--- src/rtl/uart_boot_pkg.sv ---
// Shared types and constants for the UART boot controller.
package uart_boot_pkg;

  typedef enum logic [2:0] {
    WAIT_LEN,
    RECV_WORD,
    SEND_ACK,
    RUN,
    ERROR
  } boot_state_t;

  localparam logic [7:0] DEFAULT_ACK_BYTE = 8'hAA;
  localparam int LEN_BYTES  = 4;
  localparam int WORD_BYTES = 4;

endpackage

--- src/rtl/byte_fifo.sv ---
// Synchronous show-ahead byte FIFO; a push into a full FIFO succeeds only alongside a pop.
module byte_fifo #(
  parameter int DEPTH = 16
) (
  input  logic       clk,
  input  logic       reset,
  input  logic       push,
  input  logic [7:0] push_data,
  input  logic       pop,
  output logic [7:0] head,
  output logic       full,
  output logic       empty
);

  localparam int AW = $clog2(DEPTH);

  logic [AW:0] wr_ptr;
  logic [AW:0] rd_ptr;
  logic [7:0]  mem [DEPTH];
  logic        do_push;
  logic        do_pop;

  // The extra pointer MSB distinguishes full from empty when the indices match.
  assign empty   = (wr_ptr == rd_ptr);
  assign full    = (wr_ptr[AW] != rd_ptr[AW]) && (wr_ptr[AW-1:0] == rd_ptr[AW-1:0]);
  assign do_pop  = pop && !empty;
  assign do_push = push && (!full || do_pop);
  assign head    = mem[rd_ptr[AW-1:0]];

  always_ff @(posedge clk) begin
    if (!reset) begin
      wr_ptr <= '0;
      rd_ptr <= '0;
    end else begin
      if (do_push) wr_ptr <= wr_ptr + 1'b1;
      if (do_pop)  rd_ptr <= rd_ptr + 1'b1;
    end
  end

  always_ff @(posedge clk) begin
    if (do_push) mem[wr_ptr[AW-1:0]] <= push_data;
  end

endmodule

--- src/rtl/uart_boot_ctrl.sv ---
// Boot sequencer: loads a length-prefixed image into instruction memory over UART,
// acknowledges it, then buffers RUN-mode bytes for the core.
module uart_boot_ctrl
  import uart_boot_pkg::*;
#(
  parameter int         IMEM_ADDR_W = 14,
  parameter int         FIFO_DEPTH  = 16,
  parameter logic [7:0] ACK_BYTE    = DEFAULT_ACK_BYTE
) (
  input  logic                   clk,
  input  logic                   reset,
  input  logic [7:0]             rx_data,
  input  logic                   rx_valid,
  input  logic                   rx_ferr,
  output logic                   imem_we,
  output logic [IMEM_ADDR_W-1:0] imem_addr,
  output logic [31:0]            imem_wdata,
  output logic                   tx_start,
  output logic [7:0]             tx_data,
  input  logic                   tx_busy,
  output logic                   boot_done,
  output logic                   boot_err,
  input  logic                   cpu_rd_en,
  output logic [7:0]             cpu_rd_data,
  output logic                   cpu_rd_empty,
  output logic                   fifo_ovf
);

  localparam logic [31:0] MAX_WORDS = 32'd1 << IMEM_ADDR_W;

  boot_state_t            state, state_next;
  logic [1:0]             byte_idx, byte_idx_next;
  logic [31:0]            sr, sr_next;
  logic [IMEM_ADDR_W-1:0] addr, addr_next;
  logic [IMEM_ADDR_W:0]   remaining, remaining_next;
  logic                   imem_we_next;
  logic [IMEM_ADDR_W-1:0] imem_addr_next;
  logic [31:0]            imem_wdata_next;
  logic                   tx_start_next;
  logic [31:0]            assembled;
  logic                   len_last, word_last;
  logic                   fifo_push, fifo_full, ovf_set;
  logic                   unused_sr_low;

  // First byte received ends up as the LSB once four bytes have shifted in.
  assign assembled     = {rx_data, sr[31:8]};
  assign len_last      = (byte_idx == 2'(LEN_BYTES - 1));
  assign word_last     = (byte_idx == 2'(WORD_BYTES - 1));
  assign unused_sr_low = ^sr[7:0];

  assign boot_done = (state == RUN);
  assign boot_err  = (state == ERROR);
  assign tx_data   = ACK_BYTE;

  always_ff @(posedge clk) begin
    if (!reset) begin
      state      <= WAIT_LEN;
      byte_idx   <= '0;
      sr         <= '0;
      addr       <= '0;
      remaining  <= '0;
      imem_we    <= 1'b0;
      imem_addr  <= '0;
      imem_wdata <= '0;
      tx_start   <= 1'b0;
      fifo_ovf   <= 1'b0;
    end else begin
      state      <= state_next;
      byte_idx   <= byte_idx_next;
      sr         <= sr_next;
      addr       <= addr_next;
      remaining  <= remaining_next;
      imem_we    <= imem_we_next;
      imem_addr  <= imem_addr_next;
      imem_wdata <= imem_wdata_next;
      tx_start   <= tx_start_next;
      fifo_ovf   <= fifo_ovf | ovf_set;
    end
  end

  always_comb begin
    state_next      = state;
    byte_idx_next   = byte_idx;
    sr_next         = sr;
    addr_next       = addr;
    remaining_next  = remaining;
    imem_we_next    = 1'b0;
    imem_addr_next  = imem_addr;
    imem_wdata_next = imem_wdata;
    tx_start_next   = 1'b0;

    case (state)
      WAIT_LEN: begin
        if (rx_valid) begin
          if (rx_ferr) begin
            state_next = ERROR;
          end else begin
            sr_next       = assembled;
            byte_idx_next = byte_idx + 2'd1;
            if (len_last) begin
              if (assembled == 32'd0) begin
                state_next = SEND_ACK;
              end else if (assembled > MAX_WORDS) begin
                state_next = ERROR;
              end else begin
                state_next     = RECV_WORD;
                addr_next      = '0;
                remaining_next = assembled[IMEM_ADDR_W:0];
              end
            end
          end
        end
      end
      RECV_WORD: begin
        if (rx_valid) begin
          if (rx_ferr) begin
            state_next = ERROR;
          end else begin
            sr_next       = assembled;
            byte_idx_next = byte_idx + 2'd1;
            if (word_last) begin
              imem_we_next    = 1'b1;
              imem_addr_next  = addr;
              imem_wdata_next = assembled;
              addr_next       = addr + 1'b1;
              remaining_next  = remaining - 1'b1;
              if (remaining == (IMEM_ADDR_W+1)'(1)) state_next = SEND_ACK;
            end
          end
        end
      end
      SEND_ACK: begin
        if (!tx_busy) begin
          tx_start_next = 1'b1;
          state_next    = RUN;
        end
      end
      default: ;
    endcase
  end

  // Framing-error bytes never reach the FIFO and never count as overflow.
  assign fifo_push = (state == RUN) && rx_valid && !rx_ferr;
  assign ovf_set   = fifo_push && fifo_full && !cpu_rd_en;

  byte_fifo #(
    .DEPTH(FIFO_DEPTH)
  ) u_fifo (
    .clk      (clk),
    .reset    (reset),
    .push     (fifo_push),
    .push_data(rx_data),
    .pop      (cpu_rd_en),
    .head     (cpu_rd_data),
    .full     (fifo_full),
    .empty    (cpu_rd_empty)
  );

endmodule

--- config.mk ---
export PLATFORM = asap7
export DESIGN_NAME = uart_boot_ctrl
export DESIGN_NICKNAME = d
export VERILOG_FILES = /design/src/rtl/uart_boot_pkg.sv /design/src/rtl/byte_fifo.sv /design/src/rtl/uart_boot_ctrl.sv
export SDC_FILE = /design/constraint.sdc
export NUM_CORES = 1
export LEC_CHECK = 0
export BUFFER_PORTS_ARGS = -buffer_cell BUFx3_ASAP7_75t_R
export CAP_MARGIN = 10
export CORE_MARGIN = 1
export CORE_UTILIZATION = 35
export CORNER = WC
export DETAILED_ROUTE_END_ITERATION = 6
export PLACE_DENSITY_LB_ADDON = 0.25
export SYNTH_ARGS = -nofsm -noshare
export SYNTH_HDL_FRONTEND = slang
export SYNTH_SLANG_ARGS = --single-unit
--- constraint.sdc ---
# times in ps, capacitances in fF
create_clock -name clk -period 731 [get_ports clk]
set_input_delay 109.65 -clock clk [delete_from_list [all_inputs] [get_ports clk]]
set_output_delay 109.65 -clock clk [all_outputs]
set_load 2 [all_outputs]
* Yosys cells after proc, flatten, opt, wreduce, memory -nomap -nowiden *
Memory sizes are Yosys's and may differ from the RTL's. A register that Yosys moved wholly into a read port is not among the register bits.
Index checks and enable logic that the tools add are counted.

storage, ports and cells
  register bits after elaboration = 125
  memory bits (writable) = 128
  bits of input ports = 14
  word-level logic and storage cells = 103
  memories = 1

memories
  name        words  width  rd ports  clocked after memory_dff  write ports  line             text
  u_fifo.mem  16     8      1         1                         1            byte_fifo.sv:19  logic [7:0] mem [DEPTH];

cells by class
  add/subtract/negate cells = 5
  magnitude comparators = 1
  eq/ne operators = 21
  multiplexer cells = 35
  bitwise gates (word level) = 5
  reductions and logical operators = 23

operator list
  kind                   number
  $mux 15                8
  $mux 14                8
  $gt 32x15->1 const B   1
  $logic_not 32->1       1
  $mux 3                 10
  $pmux 15 s2            1
  $pmux 14 s2            1
  $ne 2x2->1 const B     9
  $eq 15x1->1 const B    1
  $sub 15x1->15 const B  1
  $add 14x1->14 const B  1
  $add 5x1->5 const B    2
  $ne 3x3->1 const B     3
  $pmux 3 s3             1
  $reduce_and 9->1       1
  $mux 4                 2
  $logic_and 1x1->1      7
  $reduce_and 7->1       1
  $eq 3x2->1 const B     2
  $eq 5x5->1             1
  $eq 4x4->1             1
  $logic_not 1->1        4
  $mux 1                 4
  $not 1->1              4
  15 further kinds       15

* Logic depth before layout (Yosys ltp) *
Gate-level depths: netlist of run 1.

  word-level depth = 7
  depth in mapped cells = 12
  gate-level depth less buffers = 7

* By module *
Synthesis of run 1 repeated with hierarchy kept, for this count alone.

second synthesis, totals
  cell total of the unflattened synthesis = 1,468
  area, all modules = 180.384 µm²

by module, submodules not included
  module          times used  cells each  area each (µm²)  seq. area each (µm²)
  byte_fifo       1           783         100.340          41.407
  uart_boot_ctrl  1           685         80.044           31.201

* Least setup slack after synthesis of run 1 *
Ideal clock, no wire load.

  kind = reg-to-reg
  start = register u_fifo.wr_ptr[0]
  end = register u_fifo.wr_ptr[4]
  arrival = 511.7 ps
  required time = 702.8 ps
  setup slack = 191.1 ps
  cell stages (with the launch flop) = 11
  path buffers = 3
  path through = DFFHQNx1 -> XNOR2x2 -> AND4x1 -> AO21x1 -> BUFx6f -> OR3x1 -> BUFx6f -> OR3x1 -> BUFx6f -> XOR2x2 -> AND2x2

between the ends
  word-level cells in the longest chain between the ends = 5

ends and longest elaborated chain
  element                                                              line             text
  start, declared                                                      byte_fifo.sv:17  logic [AW:0] wr_ptr;
  start signal, assigned                                               byte_fifo.sv:35  if (do_push) wr_ptr <= wr_ptr + 1'b1;
  parallel branches: the longest is 5 deep, another holds $add 5x1->5  n/a

Several ways; the timed one is not identified.
A chain may end at the register's enable or synchronous reset.

==> summary.json, run 1 <==
{
  "stdcell_area_um2": 182,
  "gr-usage-all-layers": 0.0690,
  "final_cell_mix": "DFFHQNx1, NAND2x1, INVx1",
  "timing.critical_path.from_type": "flip-flop",
  "final_nets": 1380,
  "finalSetupViolCount": 0,
  "power_per_cell_area_mw_per_mm2": 3580,
  "drtIter0Drc": 234,
  "placed_cells": 1514,
  "yosys_register_bits": 249,
  "m2_length_um": 1520,
  "placed_cell_area_um2": 176,
  "async_flop_share": 0,
  "min_period_over_period": 0.965,
  "core_area_um2": 505,
  "slew_viol_final": 0,
  "leakage_power_figure_nw": 2460,
  "critical-path-max-stage-delay_ps": 115,
  "postCtsHoldBufs": 0,
  "critPathArrivalTime_ps": 596,
  "synthToLayoutAreaGrowth_pct": 2.19,
  "post_detailed_route_count_of_antenna_violating_nets": 0,
  "cts_tree": "done",
  "dominantRegCellSynth": "DFFHQNx1",
  "post-cts-setup-buffer-count": 0,
  "post_synth_inst_count": 1452,
  "m4_length_um": 184,
  "cell_count_final_fillers_out": 1542,
  "grt_pass1_wl_um": 5470,
  "io_buffer_count": 73,
  "slew_headroom": 0.185,
  "synth.distinct_cells": 35,
  "crit_type": "flip-flop to output port",
  "drt_wl_total_um": 3580,
  "timing.critical_path.buf_inv": 2,
  "routabilityCongestion": 0.542,
  "drc": 0,
  "grt_setup_unrepaired": "false",
  "final_hold_viol_count": 0,
  "crit_slowest_cell": "OA211x2",
  "tritoncts_buffers": 16,
  "initial_utilization": 0.354,
  "finalSetupTns_ps": 0,
  "num_rows": 83,
  "cpLargestDelayFamily": "compound AO/OA/AOI/OAI gates",
  "die_width_um": 24.6,
  "route.m3.wl_um": 1790,
  "syn_avg_cell_area_um2": 0.123,
  "cts_buffer_depth": 3,
  "layout.cells.most_common": "DFFHQNx1",
  "post_drt_wl_per_cell_um": 2.32,
  "cp_max_fo": 63,
  "die_y_um": 24.6,
  "worst_slew_pin_slew_ps": 261,
  "detailroute.via_count": 11300,
  "htreeDepth": 1,
  "peakVddDrop_mv": 1.26,
  "crit_path_cell_chain": "BUFx5 -> OA211x2 -> OA21x2 -> AO21x1 -> AO21x1 -> BUFx3",
  "grt_max_degree": 90,
  "grt_pass1_vias": 10100,
  "cp_data_required_time_ps": 621,
  "path_clk_slew_ps": 24,
  "detailedPlacementHpwl_um": 2360,
  "cts.sinks": 249,
  "dieArea_um2": 604,
  "synth.yosys.warnings": 1,
  "dr.pass1.iters": 4,
  "clk_latency_ps": 121,
  "clock-root-buffer": "BUFx8",
  "fmax_ghz": 1.42,
  "run_status": "complete, no violations",
  "max_cap_violations": 0,
  "drive_above_1_share": 0.330,
  "routed_via_density": 7.33,
  "gr-total-overflow": 0,
  "clock_skew_ps": 11.2,
  "cts.repair.resized": 0,
  "cpMostUsedCell": "AO21x1",
  "io_pins": 82,
  "seq_area_frac_synth": 0.407,
  "synth_area_um2": 178,
  "min_path_type": "input pin to flip-flop",
  "antenna-diode-count": 0,
  "layout_min_cycle_time_ps": 706,
  "crit_path_end_kind": "output port"
}
layer usage:
metal / track usage / share of wire
M2: 0.162 / 0.43
M3: 0.146 / 0.50
M4: 0.0140 / 0.051
M5: 0.0114 / 0.021
M6: 0 / 0
M7: 0 / 0
worst register-to-register path, stage by stage (launching register included):
cell	delay, ps
DFFHQNx1	100
AND4x1	57
AND5x2	72
AO21x1	38
AND5x2	71
OA21x2	122
OA211x2	72
OA211x2	38
logic make-up after synthesis:
logic type             count (synthesis)  synth area share
flip-flops                           249             0.407
XOR/XNOR                              12            0.0110
AND/OR/NAND/NOR                      399             0.202
AO/OA/AOI/OAI                        425             0.251
other                                  2          0.000490
buffers and inverters                365             0.128
cell usage after synthesis, types with 2 or more instances:
cell	count	area [um^2]
BUFx2	172	12.5
AND3x1	28	2.45
OR3x1	41	3.59
OA21x2	133	13.6
AND4x1	12	1.22
XNOR2x2	5	0.802
AOI221x1	3	0.612
BUFx4f	2	0.233
NOR2x1	36	3.15
OR4x1	10	1.02
BUFx3	22	1.92
AO32x1	10	1.17
OR2x2	27	2.36
OAI21x1	21	2.45
AND5x2	2	0.583
XNOR2x1	3	0.525
AND5x1	2	0.233
DFFHQNx1	249	72.6
AOI21x1	13	1.52
NAND2x1	215	18.8
INVx1	161	7.04
AND2x2	19	1.66
XOR2x2	4	0.642
AO21x1	107	9.36
OR5x1	2	0.233
BUFx6f	6	0.875
NOR3x1	3	0.481
OA211x2	137	16.0
per-stage QoR:
| stage | power (W) | worst slack (ps) | hold WS, ps | utilization |
|---|---|---|---|---|
| final | 0.000653 | 25.2 | 30.3 | 0.361 |
| after global routing | 0.000670 | 6.20 | 27.3 | 0.361 |
| after CTS | 0.000657 | 21.7 | 28.8 | 0.361 |
| after detailed placement | 0.000410 | 136 | 79.2 | 0.349 |
| after global placement | 0.000410 | 141 | 79.5 | 0.349 |
| after floorplan | 0.000405 | 191 | 76.3 | - |
flip-flops by register name (all words and copies together) (netlist names), 2 cells and up, named ones only:
signal	cells
addr	14
byte_idx	2
imem_addr	14
imem_wdata	32
remaining	15
sr	24
state	3
u_fifo.mem	128
u_fifo.rd_ptr	5
u_fifo.wr_ptr	5
layout make-up:
cell class,count,area (um^2)
inverters,162,7.10
repair buffers,93,8.08
clock inverters,2,0.175
tie cells,8,0.350
well taps,166,4.84
flip-flops and latches,249,72.7
clock buffers,26,6.34
fillers,2363,322
multi-input cells,836,82.9
report_power, final:
group | total [W] | leakage, nW | internal (W) | switching [W]
logic | 0.0000597 | 1590 | 0.0000307 | 0.0000274
clock network | 0.000253 | 136 | 0.000140 | 0.000112
registers | 0.000341 | 735 | 0.000330 | 0.0000102
total | 0.000653 | 2460 | 0.000501 | 0.000150
final timing paths:
path	startpoint	endpoint	slack [ps]	depth (start not counted)
max	flip-flop	cpu_rd_data[5]	25	6
min reg2reg	fifo_ovf$_SDFF_PN0_	fifo_ovf$_SDFF_PN0_	78	1
max reg2reg	sr[13]$_SDFFE_PN0P_	remaining[14]$_SDFFE_PN0P_	137	7
min	cpu_rd_en	fifo_ovf$_SDFF_PN0_	30	3
Note: power is estimated with default switching activity, not from simulation.
==> run 2: changes to the inputs <==
--- a/config.mk
+++ b/config.mk
@@ -6,7 +6,7 @@
 export NUM_CORES = 1
 export LEC_CHECK = 0
 export BUFFER_PORTS_ARGS = -buffer_cell BUFx3_ASAP7_75t_R
-export CAP_MARGIN = 10
+export CORE_ASPECT_RATIO = 0.6
 export CORE_MARGIN = 1
 export CORE_UTILIZATION = 35
 export CORNER = WC
==> summary.json, run 2 (synthesis results as in run 1) <==
{
  "detailroute.via_count": {"value": 11700, "change": "+3.6%"},
  "finalSetupViolCount": {"value": 0, "change": "unchanged"},
  "tritoncts_buffers": {"value": 15, "change": "-1"},
  "htreeDepth": {"value": 1, "change": "unchanged"},
  "slew_headroom": {"value": 0.231, "change": "+0.0465"},
  "netSwitchingPower": {"value": 0.000146, "unit": "W", "change": "-2.3%"},
  "r2r-start": "sr[13]$_SDFFE_PN0P_",
  "cts_tree": "done",
  "die_width": {"value": 31.2, "unit": "um", "change": "+27%"},
  "run_status": "complete, no violations",
  "drt_wl_total": {"value": 3770, "unit": "um", "change": "+5.5%"},
  "critPathArrivalTime": {"value": 598, "unit": "ps", "change": "+2 ps"},
  "max_cap_violations": {"value": 0, "change": "unchanged"},
  "num_rows": {"value": 64, "change": "-23%"},
  "dpl_ws": {"value": 134, "unit": "ps", "change": "-2.59 ps"},
  "crit_path_cell_chain": "BUFx5 -> OA211x2 -> OR3x1 -> OA211x2 -> AO21x1 -> BUFx3",
  "cpLargestDelayFamily": "compound AO/OA/AOI/OAI gates",
  "clk_latency": {"value": 117, "unit": "ps", "change": "-4 ps"},
  "final_hold_viol_count": {"value": 0, "change": "unchanged"},
  "worstSetupEndpoint": "cpu_rd_data[7]",
  "placed_cell_area": {"value": 176, "unit": "um^2", "change": "-0.15%"},
  "detailedPlacementHpwl": {"value": 2570, "unit": "um", "change": "+8.9%"},
  "post-cts-setup-buffer-count": {"value": 0, "change": "unchanged"},
  "io_pins": {"value": 82, "change": "unchanged"},
  "critical-path-max-stage-delay": {"value": 121, "unit": "ps", "change": "+6 ps"},
  "crit_path_end_kind": "output port",
  "worstReg2RegEnd": "remaining[12]$_SDFFE_PN0P_",
  "synthToLayoutAreaGrowth_pct": 1.50,
  "post_detailed_route_count_of_antenna_violating_nets": {"value": 0, "change": "unchanged"},
  "timing.reg2reg.setup_slack": {"value": 127, "unit": "ps", "change": "-10 ps"},
  "drc": {"value": 0, "change": "unchanged"},
  "clock_skew": {"value": 10.2, "unit": "ps", "change": "-0.938 ps"},
  "peakVddDrop": {"value": 1.35, "unit": "mV", "change": "+7.6%"},
  "power_frac_clock": {"value": 0.362, "change": "-0.025"},
  "slew_viol_final": {"value": 0, "change": "unchanged"},
  "grt_setup_unrepaired": "false",
  "timing.critical_path.from_type": "flip-flop",
  "grt_pass1_vias": {"value": 9979, "change": "-1.1%"},
  "cpMostUsedCell": "OA211x2",
  "cts.sinks": {"value": 249, "change": "unchanged"},
  "dieArea": {"value": 607, "unit": "um^2", "change": "+0.49%"},
  "internal_power": {"value": 0.000479, "unit": "W", "change": "-4.3%"},
  "routed_via_density": {"value": 7.63, "change": "+4.2%"},
  "layout_min_cycle_time": {"value": 708, "unit": "ps", "change": "+2.06 ps"},
  "drtIter0Drc": {"value": 275, "change": "+18%"},
  "worst_slew_pin_slew": {"value": 246, "unit": "ps", "change": "-14.9 ps"},
  "p_seq_frac": {"value": 0.543, "change": "+0.021"},
  "cts_buffer_depth": {"value": 3, "change": "unchanged"},
  "gr-total-overflow": {"value": 0, "change": "unchanged"},
  "antenna-diode-count": {"value": 0, "change": "unchanged"},
  "dr.pass1.iters": {"value": 4, "change": "unchanged"},
  "gr-usage-all-layers": {"value": 0.0731, "change": "+0.00408"},
  "final_cell_mix": "DFFHQNx1, NAND2x1, INVx1",
  "fmax": {"value": 1.41, "unit": "GHz", "change": "-0.29%"},
  "min_period_over_period": {"value": 0.968, "change": "+0.00282"},
  "crit_type": "flip-flop to output port",
  "grt_pass1_wl": {"value": 5660, "unit": "um", "change": "+3.5%"},
  "path_clk_slew": {"value": 23, "unit": "ps", "change": "about the same"},
  "initial_utilization": {"value": 0.355, "change": "+0.00118"},
  "io_buffer_count": {"value": 73, "change": "unchanged"},
  "cp_data_required_time": {"value": 621, "unit": "ps", "change": "about the same"},
  "grt_max_degree": {"value": 73, "change": "-19%"},
  "crit_cells": {"value": 6, "change": "unchanged"},
  "post_drt_wl_per_cell": {"value": 2.46, "unit": "um", "change": "+6.1%"},
  "core_area": {"value": 503, "unit": "um^2", "change": "-0.33%"},
  "power_per_cell_area": {"value": 3470, "unit": "mW/mm^2", "change": "-3.2%"},
  "min_path_type": "input pin to flip-flop",
  "routabilityCongestion": {"value": 0.562, "change": "+3.7%"},
  "fin_ws": {"value": 23.2, "unit": "ps", "change": "-2.06 ps"},
  "layout.cells.most_common": "DFFHQNx1",
  "clock-root-buffer": "BUFx8",
  "final_nets": {"value": 1378, "change": "-0.14%"},
  "leakage_power_figure": {"value": 2440, "unit": "nW", "change": "-0.97%"},
  "reg2reg_depth": {"value": 7, "change": "unchanged"},
  "die_y": {"value": 19.5, "unit": "um", "change": "-21%"},
  "drive_above_1_share": {"value": 0.329, "change": "-0.00122"},
  "power.switching_fraction": {"value": 0.233, "change": "+0.00359"},
  "crit_slowest_cell": "DFFHQNx2",
  "timing.critical_path.buf_inv": {"value": 2, "change": "unchanged"},
  "cp_max_fo": {"value": 56, "change": "-11%"},
  "largest_register_ffs": {"value": 128, "change": "unchanged"},
  "finalSetupTns": {"value": 0, "unit": "ps", "change": "unchanged"},
  "stdcell_area": {"value": 181, "unit": "um^2", "change": "-0.67%"},
  "power_frac_comb": {"value": 0.095, "change": "+0.004"}
}
==> run 2: cell types whose count changed in the layout (fill, tap and decap cells not counted) <==
cell / change
BUFx16f: -2
BUFx10: +1
BUFx24: -1
BUFx5: -1
INVx1: -1
INVx2: +1
INVx5: -1
==> run 2: power groups by stage <==
stage          clock, W  sequential (W)  combinational (W)
6_report       0.000227        0.000341          0.0000599
5_1_grt        0.000240        0.000341          0.0000630
4_1_cts        0.000231        0.000341          0.0000598
3_5_place_dp          0        0.000351          0.0000595
3_3_place_gp          0        0.000351          0.0000597
2_1_floorplan         0        0.000348          0.0000565
==> run 2: routing by layer <==
layer / wire length (um) / track usage / vias up / share of wire
M3: 1430 / 0.114 / 614 / 0.38
M5: 70 / 0.00987 / 0 / 0.019
M1: - / - / 4533 / -
M6: 0 / 0 / 0 / 0
M2: 1900 / 0.211 / 6475 / 0.50
M7: 0 / 0 / - / 0
M4: 371 / 0.0269 / 82 / 0.098
==> run 2: worst min-delay path by stage <==
| stage | cells after the start | endpoint | slack (ps) | startpoint |
|---|---|---|---|---|
| CTS | 3 | fifo_ovf$_SDFF_PN0_ | 37 | cpu_rd_en |
| floorplan | 1 | fifo_ovf$_SDFF_PN0_ | 76 | fifo_ovf$_SDFF_PN0_ |
| global placement | 1 | fifo_ovf$_SDFF_PN0_ | 82 | fifo_ovf$_SDFF_PN0_ |
| detailed placement | 1 | fifo_ovf$_SDFF_PN0_ | 85 | fifo_ovf$_SDFF_PN0_ |
| global route | 3 | fifo_ovf$_SDFF_PN0_ | 35 | cpu_rd_en |
| finish | 3 | fifo_ovf$_SDFF_PN0_ | 43 | cpu_rd_en |
==> run 2: final cells by class <==
| cell class | instances | area [um^2] |
|---|---|---|
| clock buffer | 24 | 5.47 |
| clock inverter | 1 | 0.0729 |
| fill | 2416 | 322 |
| inverter | 162 | 7.12 |
| multi-input combinational | 836 | 82.9 |
| sequential | 249 | 72.7 |
| tap | 161 | 4.69 |
| tie | 8 | 0.350 |
| timing repair buffer | 92 | 7.96 |
==> run 2: worst min-delay path, stage by stage <==
cell and delay (ps):
BUFx3 22, OR4x1 31, AOI21x1 16
==> run 2: per-stage QoR <==
stage	util	total power, W	hold WS, ps	std cells
4_1_cts	0.360	0.000632	37.0	1533
2_1_floorplan	-	0.000405	76.3	1458
5_1_grt	0.360	0.000644	35.3	1533
6_report	0.360	0.000628	43.4	1533
3_3_place_gp	0.349	0.000411	82.1	1508
3_5_place_dp	0.349	0.000410	84.6	1508
==> run 2: repair_timing <==
action | in CTS | in global routing
resized for setup | 0 | 1
setup endpoints to repair | 0 | 1
hold buffers | 0 | 0
==> run 3: changes to the inputs <==
--- a/config.mk
+++ b/config.mk
@@ -5,12 +5,14 @@
 export SDC_FILE = /design/constraint.sdc
 export NUM_CORES = 1
 export LEC_CHECK = 0
+export ABC_AREA = 1
 export BUFFER_PORTS_ARGS = -buffer_cell BUFx3_ASAP7_75t_R
 export CORE_ASPECT_RATIO = 0.6
 export CORE_MARGIN = 1
 export CORE_UTILIZATION = 35
 export CORNER = WC
 export DETAILED_ROUTE_END_ITERATION = 6
+export GPL_TIMING_DRIVEN = 0
 export PLACE_DENSITY_LB_ADDON = 0.25
 export SYNTH_ARGS = -nofsm -noshare
 export SYNTH_HDL_FRONTEND = slang
==> summary.json, run 3 <==
{
  "drt_wl_total": {"value": 5240, "unit": "um", "change": "+39%"},
  "min_path_type": "input pin to flip-flop",
  "synthToLayoutAreaGrowth_pct": 8.53,
  "final_hold_viol_count": {"value": 0, "change": "unchanged"},
  "num_rows": {"value": 67, "change": "+4.7%"},
  "final_cell_mix": "DFFHQNx1, AO21x1, NAND2x1",
  "slew_viol_final": {"value": 0, "change": "unchanged"},
  "initial_utilization": {"value": 0.354, "change": "-0.00113"},
  "detailedPlacementHpwl": {"value": 4000, "unit": "um", "change": "+56%"},
  "finalSetupTns": {"value": 0, "unit": "ps", "change": "unchanged"},
  "m4_length": {"value": 690, "unit": "um", "change": "+86%"},
  "io_buffer_count": {"value": 64, "change": "-12%"},
  "grt_max_degree": {"value": 25, "change": "-66%"},
  "htreeDepth": {"value": 1, "change": "unchanged"},
  "reg2reg_depth": {"value": 10, "change": "+3"},
  "async_flop_share": {"value": 0, "change": "unchanged"},
  "die_y": {"value": 20.2, "unit": "um", "change": "+3.9%"},
  "post_detailed_route_count_of_antenna_violating_nets": {"value": 0, "change": "unchanged"},
  "yosys_register_bits": {"value": 249, "change": "unchanged"},
  "post_drt_wl_per_cell": {"value": 2.85, "unit": "um", "change": "+16%"},
  "drc": {"value": 0, "change": "unchanged"},
  "drive_above_1_share": {"value": 0.279, "change": "-0.0492"},
  "antenna-diode-count": {"value": 0, "change": "unchanged"},
  "synth.distinct_cells": {"value": 37, "change": "+5.7%"},
  "worst_hold_slack": {"value": 24.9, "unit": "ps", "change": "-18.5 ps"},
  "critPathArrivalTime": {"value": 605, "unit": "ps", "change": "+7 ps"},
  "final_nets": {"value": 1677, "change": "+22%"},
  "cts_buffer_depth": {"value": 3, "change": "unchanged"},
  "min_period_over_period": {"value": 0.978, "change": "+0.00979"},
  "detailroute.via_count": {"value": 14500, "change": "+24%"},
  "leading_cell_types_by_total_area_after_synthesis": "DFFHQNx1, AO21x1, NAND2x1",
  "post-synth-top-area-cell": "DFFHQNx1",
  "clk_latency": {"value": 121, "unit": "ps", "change": "+4 ps"},
  "core_area": {"value": 549, "unit": "um^2", "change": "+9.2%"},
  "cp_max_fo": {"value": 10, "change": "-82%"},
  "layout_min_cycle_time": {"value": 715, "unit": "ps", "change": "+7.15 ps"},
  "tritoncts_buffers": {"value": 15, "change": "unchanged"},
  "gr-total-overflow": {"value": 0, "change": "unchanged"},
  "peakVddDrop": {"value": 1.35, "unit": "mV", "change": "+0.31%"},
  "synth.yosys.warnings": {"value": 1, "change": "unchanged"},
  "timing.reg2reg.setup_slack": {"value": 187, "unit": "ps", "change": "+60 ps"},
  "p_total": {"value": 0.000641, "unit": "W", "change": "+2.0%"},
  "grt_pass1_vias": {"value": 12400, "change": "+24%"},
  "post-cts-setup-buffer-count": {"value": 0, "change": "unchanged"},
  "fmax": {"value": 1.40, "unit": "GHz", "change": "-1.0%"},
  "m2_length": {"value": 2500, "unit": "um", "change": "+31%"},
  "cp_data_required_time": {"value": 621, "unit": "ps", "change": "about the same"},
  "route.m3.wl": {"value": 1960, "unit": "um", "change": "+37%"},
  "r2r-start": "sr[22]$_SDFFE_PN0P_",
  "dieArea": {"value": 656, "unit": "um^2", "change": "+8.1%"},
  "dominantRegCellSynth": "DFFHQNx1",
  "synth_common_cells": "DFFHQNx1, AO21x1, NAND2x1, INVx1, OA21x2",
  "whs_path_depth": {"value": 3, "change": "unchanged"},
  "routed_via_density": {"value": 7.87, "change": "+3.1%"},
  "largest_register_ffs": {"value": 128, "change": "unchanged"},
  "cts.sinks": {"value": 249, "change": "unchanged"},
  "finalSetupViolCount": {"value": 0, "change": "unchanged"},
  "io_pins": {"value": 82, "change": "unchanged"},
  "timing.critical_path.from_type": "flip-flop",
  "worstReg2RegEnd": "remaining[14]$_SDFFE_PN0P_",
  "syn_avg_cell_area": {"value": 0.123, "unit": "um^2", "change": "+0.25%"},
  "whs_endpoint": "tx_start$_SDFF_PN0_",
  "crit_type": "flip-flop to output port",
  "min_from": "tx_busy",
  "layout.cells.most_common": "DFFHQNx1",
  "area_share_of_the_leading_cell_type_in_the_synthesized_netlist": {"value": 0.374, "change": "-0.0329"},
  "worst_slew_pin_slew": {"value": 154, "unit": "ps", "change": "-92.1 ps"},
  "grt_setup_unrepaired": "false",
  "cts_tree": "done",
  "drtIter0Drc": {"value": 325, "change": "+18%"},
  "gr-usage-all-layers": {"value": 0.0947, "change": "+0.0216"},
  "utilization": {"value": 0.384, "change": "+0.0237"},
  "power_per_cell_area": {"value": 3040, "unit": "mW/mm^2", "change": "-12%"},
  "max_cap_violations": {"value": 0, "change": "unchanged"},
  "dr.pass1.iters": {"value": 4, "change": "unchanged"},
  "seq_area_frac_synth": {"value": 0.374, "change": "-0.0329"},
  "yosys.cell_count.top_type": "DFFHQNx1",
  "leakage_power_figure": {"value": 2930, "unit": "nW", "change": "+20%"},
  "run_status": "complete, no violations",
  "die_width": {"value": 32.4, "unit": "um", "change": "+4.0%"},
  "grt_pass1_wl": {"value": 7600, "unit": "um", "change": "+34%"},
  "clock-root-buffer": "BUFx8",
  "crit_path_end_kind": "output port",
  "clock_skew": {"value": 11.9, "unit": "ps", "change": "+1.67 ps"},
  "routabilityCongestion": {"value": 0.588, "change": "+4.7%"},
  "slew_headroom": {"value": 0.519, "change": "+0.288"},
  "post_synth_inst_count": {"value": 1576, "change": "+8.5%"},
  "synth_area": {"value": 194, "unit": "um^2", "change": "+8.8%"},
  "path_clk_slew": {"value": 25, "unit": "ps", "change": "+2 ps"}
}
## run 3: cell type report
type,instances,area (um^2)
Timing Repair Buffer,64,5.60
Clock buffer,21,5.39
Multi-Input combinational cell,1022,102
Buffer,157,13.3
Clock inverter,4,0.335
Fill cell,2692,338
Sequential cell,249,72.6
Tap cell,168,4.90
Inverter,146,6.44
Tie cell,8,0.350
## run 3: cell families after synthesis
kind of cell | Yosys count | synth area share
AOI/OAI and AO/OA | 507 | 0.262
xor gates and xnor gates | 13 | 0.0110
buffers and inverters | 303 | 0.101
DFF | 249 | 0.374
other | 2 | 0.000450
and+or+nand+nor | 502 | 0.252
## run 3: through the flow
step	instance area (um^2)	cells	setup WS [ps]
after floorplan	194	1582	248
after global placement	205	1814	124
after detailed placement	205	1814	125
after CTS	211	1839	4.43
after global routing	211	1839	2.18
final	211	1839	16.0
## run 3: where the power goes
group / internal (W) / switching, W
clock network: 0.000122 / 0.000114
registers: 0.000325 / 0.00000602
logic: 0.0000299 / 0.0000402
## run 3: how the worst max path moves through the flow
stage / startpoint / to / slack, ps / depth (start not counted)
after floorplan: flip-flop / cpu_rd_data[0] / 248 / 8
after global placement: flip-flop / cpu_rd_data[5] / 124 / 7
after detailed placement: flip-flop / cpu_rd_data[5] / 125 / 7
after CTS: flip-flop / cpu_rd_data[5] / 4 / 9
after global routing: flip-flop / cpu_rd_data[5] / 2 / 7
final: flip-flop / cpu_rd_data[5] / 16 / 7
## run 3: what timing repair did
action	in CTS	in global routing
hold endpoints to repair	0	0
gates cloned	0	0
hold buffers	0	0
resized for setup	1	3
setup endpoints to repair	3	7
pin swaps	0	0
## run 3: layer usage
layer | GRT usage | part of all wire | vias up
M1 | - | - | 5372
M5 | 0.0119 | 0.017 | 2
M7 | 0 | 0 | -
M6 | 0 | 0.00095 | 0
M2 | 0.276 | 0.48 | 8013
M4 | 0.0390 | 0.13 | 96
M3 | 0.142 | 0.37 | 991
## run 3: worst max-delay path: stages, from the launching register on
cell      delay, ps
DFFHQNx2        120
INVx1            52
BUFx2            71
BUFx4f           62
AOI21x1          24
OR3x1            59
AO22x1           52
BUFx3            33
